===== config.mk =====
export PLATFORM = ihp-sg13g2
export DESIGN_NAME = line_burst_adaptor
export DESIGN_NICKNAME = d
export VERILOG_FILES = /design/src/rtl/line_adaptor_pkg.sv /design/src/rtl/line_burst_adaptor.sv
export SDC_FILE = /design/constraint.sdc
export NUM_CORES = 1
export LEC_CHECK = 0
export ABC_AREA = 1
export BUFFER_PORTS_ARGS = -buffer_cell sg13g2_buf_2
export CAP_MARGIN = 0
export CORE_ASPECT_RATIO = 1.75
export CORE_UTILIZATION = 25
export DETAILED_ROUTE_END_ITERATION = 16
export PLACE_DENSITY_LB_ADDON = 0.08
export SLEW_MARGIN = 20
export SYNTH_ARGS = -nofsm -noshare
export SYNTH_HDL_FRONTEND = slang
export SYNTH_SLANG_ARGS = --single-unit

===== constraint.sdc =====
create_clock -name clk -period 1.6 [get_ports clk]
set_clock_uncertainty 0.15 [all_clocks]
set_input_delay 0.08 -clock clk [delete_from_list [all_inputs] [get_ports clk]]
set_output_delay 0.08 -clock clk [all_outputs]
set_load 0.02 [all_outputs]

===== src/rtl/line_adaptor_pkg.sv =====
// Shared definitions for the L2 line burst adaptor.
//   line_state_t : controller state encoding
//   S_BEAT_DEF   : default burst beat width in bits
//   N_BEATS_DEF  : default beats per cache line
//   BEAT_IDX_W   : beat counter width for the default geometry
package line_adaptor_pkg;

    typedef enum logic [1:0] {
        IDLE  = 2'd0,
        READ  = 2'd1,
        WRITE = 2'd2,
        DONE  = 2'd3
    } line_state_t;

    localparam int S_BEAT_DEF  = 64;
    localparam int N_BEATS_DEF = 4;
    localparam int BEAT_IDX_W  = $clog2(N_BEATS_DEF);

endpackage


===== src/rtl/line_burst_adaptor.sv =====
// line_burst_adaptor
// Carries out one full-line read or write from the L2 line port as a
// fixed-length burst of beats on the physical-memory port.
//
// Ports:
//   clk, rst_n     clock, async active-low reset
//   line_read      line read request, held until line_resp
//   line_write     line write request, held until line_resp
//   line_address   line address (low s_offset bits ignored)
//   line_wdata     write line, valid with line_write
//   line_resp      one-cycle completion pulse
//   line_rdata     assembled read line, valid with line_resp
//   pmem_read      burst read, held for the burst
//   pmem_write     burst write, held for the burst
//   pmem_address   line-aligned burst base address
//   pmem_wdata     current write beat
//   pmem_rdata     read beat, valid with pmem_resp
//   pmem_resp      one beat transferred this cycle
//
// state | meaning
// ------+-------------------------------------------------
// IDLE  | waiting for a line request; only state sampling line_*
// READ  | pmem_read burst, one buffer slice filled per pmem_resp
// WRITE | pmem_write burst, one buffer slice sent per pmem_resp
// DONE  | line_resp pulse for one cycle, then back to IDLE
module line_burst_adaptor
    import line_adaptor_pkg::*;
#(
    parameter int s_offset = 5,
    parameter int s_line   = 8 * (2 ** s_offset),
    parameter int s_beat   = S_BEAT_DEF,
    parameter int n_beats  = s_line / s_beat
) (
    input  logic              clk,
    input  logic              rst_n,
    input  logic              line_read,
    input  logic              line_write,
    input  logic [31:0]       line_address,
    input  logic [s_line-1:0] line_wdata,
    output logic              line_resp,
    output logic [s_line-1:0] line_rdata,
    output logic              pmem_read,
    output logic              pmem_write,
    output logic [31:0]       pmem_address,
    output logic [s_beat-1:0] pmem_wdata,
    input  logic [s_beat-1:0] pmem_rdata,
    input  logic              pmem_resp
);

    localparam int IDX_W = $clog2(n_beats);
    localparam logic [IDX_W-1:0] LAST_BEAT = IDX_W'(n_beats - 1);

    line_state_t       state_q, state_d;
    logic [IDX_W-1:0]  beat_q;
    logic [31:0]       addr_q;
    logic [s_beat-1:0] line_buf [n_beats];

    wire last_beat = (beat_q == LAST_BEAT);

    // state register
    always_ff @(posedge clk or negedge rst_n) begin
        if (!rst_n) state_q <= IDLE;
        else        state_q <= state_d;
    end

    // next state
    always_comb begin
        state_d = state_q;
        unique case (state_q)
            IDLE: begin
                if (line_read)       state_d = READ;
                else if (line_write) state_d = WRITE;
            end
            READ:    if (pmem_resp && last_beat) state_d = DONE;
            WRITE:   if (pmem_resp && last_beat) state_d = DONE;
            DONE:    state_d = IDLE;
            default: state_d = IDLE;
        endcase
    end

    // address, beat counter and line buffer
    always_ff @(posedge clk or negedge rst_n) begin
        if (!rst_n) begin
            addr_q <= '0;
            beat_q <= '0;
            for (int k = 0; k < n_beats; k++) line_buf[k] <= '0;
        end else begin
            unique case (state_q)
                IDLE: begin
                    if (line_read || line_write) begin
                        addr_q <= {line_address[31:s_offset], {s_offset{1'b0}}};
                        beat_q <= '0;
                    end
                    // read wins a simultaneous request, so the write line is dropped
                    if (!line_read && line_write) begin
                        for (int k = 0; k < n_beats; k++)
                            line_buf[k] <= line_wdata[k*s_beat +: s_beat];
                    end
                end
                READ: begin
                    if (pmem_resp) begin
                        line_buf[beat_q] <= pmem_rdata;
                        beat_q           <= beat_q + 1'b1;
                    end
                end
                WRITE: begin
                    if (pmem_resp) beat_q <= beat_q + 1'b1;
                end
                default: ;
            endcase
        end
    end

    // outputs decoded from registered state only
    always_comb begin
        line_resp    = (state_q == DONE);
        pmem_read    = (state_q == READ);
        pmem_write   = (state_q == WRITE);
        pmem_address = addr_q;
        pmem_wdata   = '0;
        line_rdata   = '0;
        if (state_q == WRITE) pmem_wdata = line_buf[beat_q];
        if (state_q == DONE) begin
            for (int k = 0; k < n_beats; k++)
                line_rdata[k*s_beat +: s_beat] = line_buf[k];
        end
    end

endmodule


======== After elaboration in Yosys (flattened, before gate mapping) ========
Cells that the tools add are included.
word-level totals
  word-level logic and storage cells ...... 52
  register bits ........................... 287
  output and inout bits ................... 355
operators by class
  equality and inequality tests ........... 10
  order comparisons ....................... 2
  add/subtract/negate cells ............... 1
  bitwise gates (word level) .............. 1
  muxes and demuxes ....................... 18
  reductions and logical operators ........ 13
operators with widths
  cell                                                                     count
  256-bit two-way mux                                                      3
  256-bit case mux with 2 select lines                                     1
  256-bit bitwise mux                                                      1
  64-bit two-way mux                                                       4
  64-bit binary-select mux with 2-bit select                               1
  64-bit demux with 2-bit select                                           1
  2-bit two-way mux                                                        5
  2-bit equality test, second input constant                               3
  2-bit by 1-bit inequality test with 1-bit output, second input constant  3
  2-bit case mux with 3 select lines                                       1
  3-bit AND reduction                                                      2
  2-bit inequality test, second input constant                             2
  2-bit case mux with 2 select lines                                       1
  2-bit AND reduction                                                      2
  2-bit nonzero test                                                       2
  3-bit greater-or-equal comparator, second input constant                 1
  1-bit logical AND                                                        3
  3-bit by 1-bit < comparator with 1-bit output, second input constant     1
  3-bit inequality test, second input constant                             1
  2-bit NOT with 3-bit output                                              1
  2-bit by 1-bit adder with 2-bit output, second input constant            1
  2-bit by 1-bit equality test with 1-bit output, second input constant    1
  2-bit zero test                                                          1
  2-bit OR reduction                                                       1
  other kinds (2)                                                          2

======== Longest topological paths before layout ========
Gate-level depths: netlist of the first run.
  depth in word-level cells ............... 8
  depth in mapped cells ................... 12
  depth with buffers taken out ............ 7

======== Least setup slack after synthesis of the first run ========
Ideal clock, no wire load.
  kind .................................... reg2reg
  start point ............................. reg state_q[0]
  end point ............................... reg line_buf[237] (netlist bit)
  stages on the path, launching flop included .. 13
  library setup time ...................... 0.119 ns
  setup slack ............................. 0.391 ns
  arrival time ............................ 0.940 ns
  buffers on the path ..................... 5
  cells stage by stage .................... dfrbpq_1 -> buf_8 -> inv_4 -> nor2_2 -> buf_4 -> nand2_1 -> nand2_2 -> buf_8 -> nand2_2 -> buf_16 -> buf_16 -> nand2_2 -> nand2_2
between the ends
  longest elaborated chain between the ends .. 3
  elaborated cells on any way between the ends .. 7
  classes of those cells .................. eq/ne: 3; mux: 1; reduce/logical: 3
ends and longest elaborated chain
  what                                                                                      line                       text
  start: declaration                                                                        line_burst_adaptor.sv:53   line_state_t state_q, state_d;
  start signal: assignment                                                                  line_burst_adaptor.sv:63   else state_q <= state_d;
  2-bit by 1-bit equality test with 1-bit output / 2-bit zero test (equally long branches)  line_burst_adaptor.sv:88   unique case (state_q)
  2-bit by 1-bit inequality test with 1-bit output (no line), or another cell as far along  n/a
  3-bit AND reduction (no line)                                                             n/a
  end signal: indexed assignment                                                            line_burst_adaptor.sv:97   line_buf[k] <= line_wdata[k*s_beat +: s_beat];
  end signal: indexed assignment                                                            line_burst_adaptor.sv:102  line_buf[beat_q] <= pmem_rdata;
  end: declaration                                                                          line_burst_adaptor.sv:56   logic [s_beat-1:0] line_buf [n_beats];
Parallel ways exist; a longest one is shown, timed or not.
A chain may end at the register's enable or synchronous reset.

======== Worst setup path in the final report of the first run ========
  start point ............................. reg beat_q[0]
  end point ............................... out pmem_wdata[47]
between the ends
  longest elaborated chain between the ends .. 5
ends and longest elaborated chain
  what                                                    line                       text
  start: declaration                                      line_burst_adaptor.sv:54   logic [IDX_W-1:0] beat_q;
  start signal: assignment                                line_burst_adaptor.sv:103  beat_q <= beat_q + 1'b1;
  start signal: assignment                                line_burst_adaptor.sv:107  if (pmem_resp) beat_q <= beat_q + 1'b1;
  2-bit NOT with 3-bit output (implied by the code)       line_burst_adaptor.sv:122  if (state_q == WRITE) pmem_wdata = line_buf[beat_q];
  64-bit binary-select mux with 2-bit select              line_burst_adaptor.sv:122
  64-bit two-way mux (implied by the code) (2 in series)  line_burst_adaptor.sv:122
  64-bit two-way mux                                      line_burst_adaptor.sv:122
  end: declaration                                        line_burst_adaptor.sv:45   output logic [s_beat-1:0] pmem_wdata,
No other way between the ends. The select of a mux whose other input is x is not followed.

==> results of run 1 <==
stage by stage:
| stage | TNS, ns | utilization (%) |
|---|---|---|
| 3_5_place_dp | -0.0933 | 29.9 |
| 3_3_place_gp | 0 | 29.9 |
| 6_report | 0 | 37.6 |
| 5_1_grt | -5.56 | 37.6 |
| 4_1_cts | -0.789 | 36.3 |
| 2_1_floorplan | 0 | - |
layer usage:
layer	global-route usage [%]	up-vias
Metal5	0	-
Metal4	0.664	0
Metal3	18.5	417
Metal2	23.4	9957
Metal1	-	10700
logic make-up after synthesis:
group           synth area share [%]
flops                           39.6
buf+inv                         11.8
mux                             1.38
simple gates                    41.5
other cells                   0.0204
compound gates                  5.75
path summary, 6_finish.rpt:
check	end	depth (start not counted)	slack [ns]	startpoint
min in group asynchronous	line_buf[109]$_DFFE_PN0P_	2	0.33	rst_n
min reg2reg	line_buf[99]$_DFFE_PN0P_	2	0.15	line_buf[99]$_DFFE_PN0P_
max reg2reg	line_buf[228]$_DFFE_PN0P_	10	0.02	state_q[1]$_DFFE_PN0P_
max in group asynchronous	line_buf[94]$_DFFE_PN0P_	5	0.34	rst_n
min	line_buf[67]$_DFFE_PN0P_	6	0.07	pmem_rdata[3]
max	pmem_wdata[47]	7	0.009	beat_q[0]$_DFFE_PN0P_
worst register-to-register path: stages (launching register included):
cell             delay (ns)
sg13g2_dfrbpq_2        0.20
sg13g2_buf_1           0.10
sg13g2_nor2_2          0.11
sg13g2_buf_8           0.11
sg13g2_buf_1           0.15
sg13g2_buf_4           0.17
sg13g2_nand2_1         0.10
sg13g2_buf_1           0.16
sg13g2_nand2_1         0.07
sg13g2_nand3_1         0.10
sg13g2_nand2_2         0.05
synth_stat cells, types with 2 or more instances:
cell	n	share of area (%)
sg13g2_mux2_1	27	1.4
sg13g2_nand3_1	281	7.2
sg13g2_nor2_2	2	0.061
sg13g2_buf_4	38	1.6
sg13g2_dfrbpq_1	287	40
sg13g2_inv_4	2	0.061
sg13g2_o21ai_1	4	0.10
sg13g2_buf_16	51	6.5
sg13g2_inv_1	6	0.092
sg13g2_nand2_1	621	13
sg13g2_a21oi_1	65	1.7
sg13g2_a22oi_1	129	3.9
sg13g2_buf_2	43	1.1
sg13g2_buf_8	20	1.3
sg13g2_nor2b_1	256	6.5
sg13g2_nand2_2	485	15
sg13g2_nor2_1	5	0.10
sg13g2_buf_1	53	1.1
cells in the final DEF, fill, tap and decap left out, drive strengths merged, types with 4 or more instances in the layout:
cell type	count
inv	10
nor2b	256
a22oi	129
a21oi	65
tielo	5
nand2	1106
mux2	27
dfrbpq	287
nand3	281
buf	1221
dlygate4sd3	344
o21ai	4
nor2	7
power groups by stage:
stage               clock (W)  sequential (W)  combinational [W]
floorplan                   0          0.0159             0.0139
global placement            0          0.0167             0.0196
detailed placement          0          0.0167             0.0196
CTS                   0.00704          0.0167             0.0211
global route          0.00732          0.0170             0.0247
finish                0.00697          0.0167             0.0227
repair_timing:
action / in CTS / in global routing
pin swaps: 32 / 50
endpoints found under the hold margin: 289 / 6
resized for setup: 116 / 239
setup buffers: 30 / 23
gates cloned: 0 / 0
hold buffers: 344 / 2
setup endpoints to repair: 261 / 402
sequential cells by signal (all words and copies together) (netlist names):
register      cells
line_buf        256
state_q           2
beat_q            2
pmem_address     27
final cells by class:
type | count | area, µm² | share of cell area (%)
clock buffer | 49 | 2220 | 4.20
clock inverter | 1 | 5.44 | 0.0103
inverter | 9 | 67.1 | 0.127
multi-input combinational | 1878 | 17700 | 33.4
sequential | 287 | 14100 | 26.6
tie | 5 | 36.3 | 0.0686
timing repair buffer | 1516 | 18800 | 35.6
==> results_tabular.tex, run 1 <==
\begin{tabular}{lr}
\hline
Metric & Value \\
\hline
\multicolumn{2}{l}{\textbf{Synthesis}} \\
\quad Post-Synthesis Cell Area & approximately 0.036 mm² \\
\quad Synth warn & 1 \\
\quad Count of mapped cells out of synthesis & 2,380 \\
\quad Average cell area after synthesis & approximately 15 µm² \\
\quad Top\_reg\_cell synth & sg13g2\_dfrbpq\_1 \\
\quad Sequential fraction of the synthesis area & 39.6\% \\
\quad Unique cell type count in the Yosys netlist & 23 \\
\quad Synthesized flop and latch total & 287 \\
\multicolumn{2}{l}{\textbf{Routing}} \\
\quad Routed wl Metal4 & between 4000 and 5000 µm \\
\quad Routed wire length on Metal3 & 70,600 µm \\
\quad Top routing layer in use & Metal4 \\
\quad Total detailed-routing wirelength & 142,000 µm \\
\quad Routed vias/inst & 5.62 \\
\quad Detailed Route Iter0 Violations & between 1,000 and 1,500 \\
\quad Vias & roughly 21,000 \\
\quad Wire length per cell & 37.9 µm \\
\quad Wl on Metal2 & 67,300 µm \\
\quad Antenna-violating nets left & 0 \\
\quad Number of remaining DRC errors & 0 \\
\quad Count of TritonRoute iterations in the first routing pass & 4 \\
\multicolumn{2}{l}{\textbf{Power and ir drop}} \\
\quad Cell-internal power & 0.0295 W \\
\quad Fraction of power consumed by sequential logic & 35.9\% \\
\quad Logic pwr share & about half \\
\quad Switching share of total power & 36.3\% \\
\quad Design Power & 0.0464 W \\
\quad Leakage power & 5950 nW \\
\quad Peak supply drop & 29,200 µV \\
\quad P per Cell Area & 876 mW/mm² \\
\quad Switching power of the nets & roughly 0.017 W \\
\quad Clock power share & approximately 15\% \\
\multicolumn{2}{l}{\textbf{Worst setup path}} \\
\quad Required time of the critical path & 1.37 ns \\
\quad Worst path slowest cell & sg13g2\_dfrbpq\_2 \\
\quad Largest stage delay, worst path & 0.24 ns \\
\quad CP top delay family & buffers and inverters \\
\quad Cell Chain, Critical Path & nor2\_2, buf\_8, buf\_16, buf\_16, a22oi\_1, a21oi\_2, buf\_2 \\
\quad Element type at the critical path end & primary output \\
\quad Worst path most repeated cell & sg13g2\_buf\_16 \\
\quad Critical path type & flop to primary output \\
\quad Data arrival time of the critical path & approximately 1.4 ns \\
\quad Startpoint type of the worst setup path & flop \\
\quad CP bufs+invs & 4 \\
\quad Highest fanout seen on the critical path & 7 \\
\multicolumn{2}{l}{\textbf{Final layout}} \\
\quad Share of final-layout standard cells stronger than drive strength 1 & 42.9\% \\
\quad Area grow syn2layout & 49.0\% \\
\quad Number of filler cells placed in the layout & about 9,100 \\
\quad Number of cells in the finished layout apart from fillers & 3,745 \\
\quad Post-layout net count & around 4,100 \\
\quad Number of inserted diodes & 0 \\
\quad Post-route cell area & 0.0529 mm² \\
\multicolumn{2}{l}{\textbf{Timing}} \\
\quad Final critical-path share of the clock period & 99.4\% \\
\quad RSZ-0062 raised after global routing & true \\
\quad Post-route worst hold slack & 0.0707 ns \\
\quad Number of max-fanout violations in the final report & 0 \\
\quad Hold Violations, Final & 0 \\
\quad Setup Viol. Count Final & 0 \\
\quad Final period demand of the worst path & 1.59 ns \\
\quad Number of slew-limit violations in the final report & 0 \\
\quad Worst slew slack as a fraction of its limit & 88.6\% \\
\quad Final setup slack of the worst path & 0.00913 ns \\
\quad Top achievable clock speed & 629 MHz \\
\quad Slew at the pin closest to its max-slew limit & 0.286 ns \\
\multicolumn{2}{l}{\textbf{Floorplan}} \\
\quad I/O pin count & $\sim$710 \\
\quad Area of the die & between 0.15 and 0.2 mm² \\
\quad Cell row count & 131 \\
\quad Width of the die & 320 µm \\
\quad Floorplan die height & 534 µm \\
\quad Tap cells & 0 \\
\quad Starting Density & around a quarter \\
\quad Core box area & 0.141 mm² \\
\multicolumn{2}{l}{\textbf{Global routing}} \\
\quad First-pass GRT wire length & 196,000 µm \\
\quad Overall global routing resource usage & a little over a tenth \\
\quad Vias in the first global route & 22,900 \\
\quad Number of antenna violations at the first check in global routing & 0 \\
\quad Remaining global-route overflow & 0 \\
\quad Largest net degree at the start of global routing & 9 \\
\multicolumn{2}{l}{\textbf{Clocking}} \\
\quad Clock slew at the register clock pins of the worst setup and hold paths & 0.03 ns \\
\quad Clock tree from TritonCTS & built \\
\quad Worst skew pair latency & 0.30 ns \\
\quad H-Tree Level Count & 3 \\
\quad TritonCTS Buffers & 45 \\
\quad Clock sinks & around 290 \\
\quad Clock root buffer & sg13g2\_buf\_16 \\
\quad Clock Tree Buf Depth & 3 \\
\multicolumn{2}{l}{\textbf{Placement}} \\
\quad Routability Congestion & just over 0.6 \\
\quad Port buffer count & 701 \\
\quad Placed Instances & 3,298 \\
\quad Post-detailed-placement half-perimeter wirelength & between 100,000 and 150,000 µm \\
\quad Worst setup slack after placement & -0.0337 ns \\
\quad Post-DP Area & 0.0421 mm² \\
\multicolumn{2}{l}{\textbf{Run}} \\
\quad Max-Cap Viols & 0 \\
\multicolumn{2}{l}{\textbf{Outcome}} \\
\quad Run status & completed \\
\multicolumn{2}{l}{\textbf{Min path}} \\
\quad Hold Path Class & primary input to flop \\
\hline
\end{tabular}
Note: power is estimated with default switching activity, not from simulation.
==> run 2, diff against run 1 <==
--- a/config.mk
+++ b/config.mk
@@ -11,7 +11,7 @@
 export CORE_ASPECT_RATIO = 1.75
 export CORE_UTILIZATION = 25
 export DETAILED_ROUTE_END_ITERATION = 16
-export PLACE_DENSITY_LB_ADDON = 0.08
+export PLACE_DENSITY = 0.42
 export SLEW_MARGIN = 20
 export SYNTH_ARGS = -nofsm -noshare
 export SYNTH_HDL_FRONTEND = slang
==> run 2 against run 1 <==
  * Fmax up 0.64%
  * Critical path depth up 2
  * Register-to-register slack better by 0.03 ns
  * Global-route usage down 0.19 points
  * Worst setup slack better by 0.010 ns
  * Core utilization up 0.97 points
  * Die area unchanged
  * Clock-buffer cell count unchanged
  * Routed wire length down 1.9%
  * Final area up 2.6%
  * Hold slack better by 0.028 ns
  * Cell count up 0.72%
  * Largest power group unchanged
  * Highest routed layer is now Metal5
==> results_tabular.tex, run 2 (same netlist as run 1, synthesis figures left out) <==
\begin{tabular}{lr}
\hline
Metric & Value \\
\hline
\multicolumn{2}{l}{\textbf{Outcome}} \\
\quad Run status & completed \\
\multicolumn{2}{l}{\textbf{Power and ir drop}} \\
\quad Design Power & 0.0473 W \\
\quad P per Cell Area & 871 mW/mm² \\
\quad Fraction of power consumed by sequential logic & 35.2\% \\
\quad Switching power of the nets & 0.0168 W \\
\quad Leakage power & 5900 nW \\
\quad Clock power share & approximately 15\% \\
\quad Logic pwr share & 50.2\% \\
\quad Peak supply drop & approximately 34,000 µV \\
\quad Switching share of total power & 35.6\% \\
\quad Cell-internal power & around 0.030 W \\
\multicolumn{2}{l}{\textbf{Clocking}} \\
\quad Clock slew at the register clock pins of the worst setup and hold paths & 0.03 ns \\
\quad H-Tree Level Count & 3 \\
\quad Clock Tree Buf Depth & 3 \\
\quad Clock tree from TritonCTS & built \\
\quad TritonCTS Buffers & 45 \\
\quad Worst skew pair latency & 0.30 ns \\
\quad Clock sinks & 287 \\
\quad Clock root buffer & sg13g2\_buf\_16 \\
\multicolumn{2}{l}{\textbf{Timing}} \\
\quad Number of max-fanout violations in the final report & 0 \\
\quad Slew at the pin closest to its max-slew limit & roughly 0.27 ns \\
\quad Worst slew slack as a fraction of its limit & 89.2\% \\
\quad Hold Violations, Final & 0 \\
\quad Total negative slack & 0 ns \\
\quad Setup Viol. Count Final & 0 \\
\quad Final period demand of the worst path & between 1.5 and 2 ns \\
\quad Final setup slack of the worst path & 0.0193 ns \\
\quad Number of slew-limit violations in the final report & 0 \\
\quad RSZ-0062 raised after global routing & true \\
\quad Final critical-path share of the clock period & a little over nine tenths \\
\quad Top achievable clock speed & 633 MHz \\
\multicolumn{2}{l}{\textbf{Floorplan}} \\
\quad Floorplan die height & around 530 µm \\
\quad Area of the die & approximately 0.17 mm² \\
\quad Width of the die & around 320 µm \\
\quad I/O pin count & 712 \\
\quad Tap cells & 0 \\
\quad Starting Density & 25.2\% \\
\quad Cell row count & 131 \\
\quad Core box area & roughly 0.14 mm² \\
\multicolumn{2}{l}{\textbf{Placement}} \\
\quad Placed Instances & 3,330 \\
\quad Worst setup slack after placement & -0.143 ns \\
\quad Port buffer count & 701 \\
\quad Post-detailed-placement half-perimeter wirelength & 114,000 µm \\
\quad Routability Congestion & 0.613 \\
\multicolumn{2}{l}{\textbf{Final layout}} \\
\quad Post-layout net count & 4,126 \\
\quad Most common cell after layout, fill and taps aside & sg13g2\_buf\_2 \\
\quad Flip-flop count of the largest register after layout & 256 \\
\quad Area grow syn2layout & 52.8\% \\
\quad Leading cell types in the layout, fill and taps excluded & sg13g2\_buf\_2, sg13g2\_nand2\_1, sg13g2\_nand2\_2 \\
\quad Number of filler cells placed in the layout & roughly 9,000 \\
\quad Register with the most flip-flops & line\_buf \\
\quad Number of inserted diodes & 0 \\
\quad Number of cells in the finished layout apart from fillers & 3,772 \\
\quad Share of final-layout standard cells stronger than drive strength 1 & a little under half \\
\multicolumn{2}{l}{\textbf{Worst setup path}} \\
\quad R2r startpoint & beat\_q[1]\$\_DFFE\_PN0P\_ \\
\quad Highest fanout seen on the critical path & 8 \\
\quad Required time of the critical path & 1.37 ns \\
\quad Element type at the critical path end & primary output \\
\quad Worst reg2reg path depth & 12 \\
\quad Worst reg2reg path endpoint & line\_buf[85]\$\_DFFE\_PN0P\_ \\
\quad R2R Setup Slk & about 0.050 ns \\
\quad Data arrival time of the critical path & 1.35 ns \\
\quad Startpoint type of the worst setup path & flop \\
\quad Critical path type & flop to primary output \\
\multicolumn{2}{l}{\textbf{Routing}} \\
\quad Detailed Route Iter0 Violations & roughly 1,100 \\
\quad Total detailed-routing wirelength & 139,000 µm \\
\quad Wire length per cell & approximately 37 µm \\
\quad Count of TritonRoute iterations in the first routing pass & 4 \\
\quad Vias & 21,200 \\
\quad Routed vias/inst & 5.62 \\
\quad Number of remaining DRC errors & 0 \\
\quad Antenna-violating nets left & 0 \\
\multicolumn{2}{l}{\textbf{Run}} \\
\quad Max-Cap Viols & 0 \\
\multicolumn{2}{l}{\textbf{Min path}} \\
\quad Hold Path Class & primary input to flop \\
\quad Sink of the worst hold path & line\_buf[38]\$\_DFFE\_PN0P\_ \\
\quad Worst Min Path Start & pmem\_rdata[38] \\
\quad Min-Delay Path Depth & 6 \\
\multicolumn{2}{l}{\textbf{Global routing}} \\
\quad Vias in the first global route & between 20,000 and 25,000 \\
\quad Largest net degree at the start of global routing & 9 \\
\quad First-pass GRT wire length & 194,000 µm \\
\quad Remaining global-route overflow & 0 \\
\quad Number of antenna violations at the first check in global routing & 0 \\
\quad Overall global routing resource usage & 10.4\% \\
\hline
\end{tabular}
run 2: cell count changes in the layout (fill, tap and decap cells not counted), sizes merged:
cell	before	now
dlygate4sd3	344	348
buf	1221	1243
dlygate4sd2	0	1
run 2: how the worst max path moves through the flow:
| stage | cells after the start | slack, ns | startpoint | to |
|---|---|---|---|---|
| floorplan | 12 | 0.39 | state_q[0]$_DFFE_PN0P_ | line_buf[237]$_DFFE_PN0P_ |
| global placement | 8 | -0.007 | state_q[0]$_DFFE_PN0P_ | line_buf[138]$_DFFE_PN0P_ |
| detailed placement | 9 | -0.14 | beat_q[0]$_DFFE_PN0P_ | pmem_wdata[18] |
| CTS | 7 | -0.10 | beat_q[1]$_DFFE_PN0P_ | pmem_wdata[50] |
| global route | 7 | -0.14 | beat_q[0]$_DFFE_PN0P_ | pmem_wdata[39] |
| finish | 9 | 0.02 | beat_q[0]$_DFFE_PN0P_ | pmem_wdata[43] |
run 2: repair_timing:
action	4_1_cts	5_1_grt
endpoints found under the setup margin	337	457
hold buffers	348	1
hold endpoints to repair	290	1
gates resized for setup	244	326
pin swaps	42	54
setup buffers	26	25
run 2: power groups by stage:
stage               registers (W)  clock network [W]  logic [W]
finish                     0.0166            0.00691     0.0238
global route               0.0169            0.00725     0.0257
CTS                        0.0166            0.00697     0.0217
detailed placement         0.0166                  0     0.0193
global placement           0.0166                  0     0.0191
floorplan                  0.0159                  0     0.0139
run 2: critical path, stage by stage (launching register included):
cell and delay [ns]:
sg13g2_dfrbpq_2 0.24, sg13g2_buf_1 0.10, sg13g2_nand2_2 0.07, sg13g2_inv_4 0.06, sg13g2_buf_16 0.08, sg13g2_buf_8 0.08, sg13g2_buf_4 0.11, sg13g2_a22oi_1 0.09
sg13g2_a21oi_2 0.12, sg13g2_buf_8 0.11
run 2: final cells by class:
| class | count | area [µm²] | area share [%] |
|---|---|---|---|
| clock buffers | 49 | 2220 | 4.10 |
| flip-flops and latches | 287 | 14100 | 25.9 |
| clock inverters | 1 | 5.44 | 0.0100 |
| tie cells | 5 | 36.3 | 0.0669 |
| multi-input cells | 1878 | 18000 | 33.2 |
| inverters | 9 | 67.1 | 0.124 |
| repair buffers | 1543 | 19800 | 36.5 |
run 2: per-stage QoR:
step | hold slack [ns] | area [µm²] | util, %
global placement | 0.128 | 42100 | 29.9
finish | 0.0986 | 54300 | 38.6
detailed placement | 0.125 | 42100 | 30.0
CTS | 0.00684 | 51900 | 36.9
global route | 0.0158 | 54300 | 38.6
floorplan | 0.0270 | 35500 | -
run 2: per-layer routing:
layer / wire (µm) / global-route usage, % / share of wire, % / up-vias
Metal2: 68200 / 23.8 / 49 / 10000
Metal3: 67000 / 17.6 / 48 / 421
Metal1: - / - / - / 10700
Metal5: 33 / 0 / 0.024 / -
Metal4: 4040 / 0.531 / 2.9 / 4
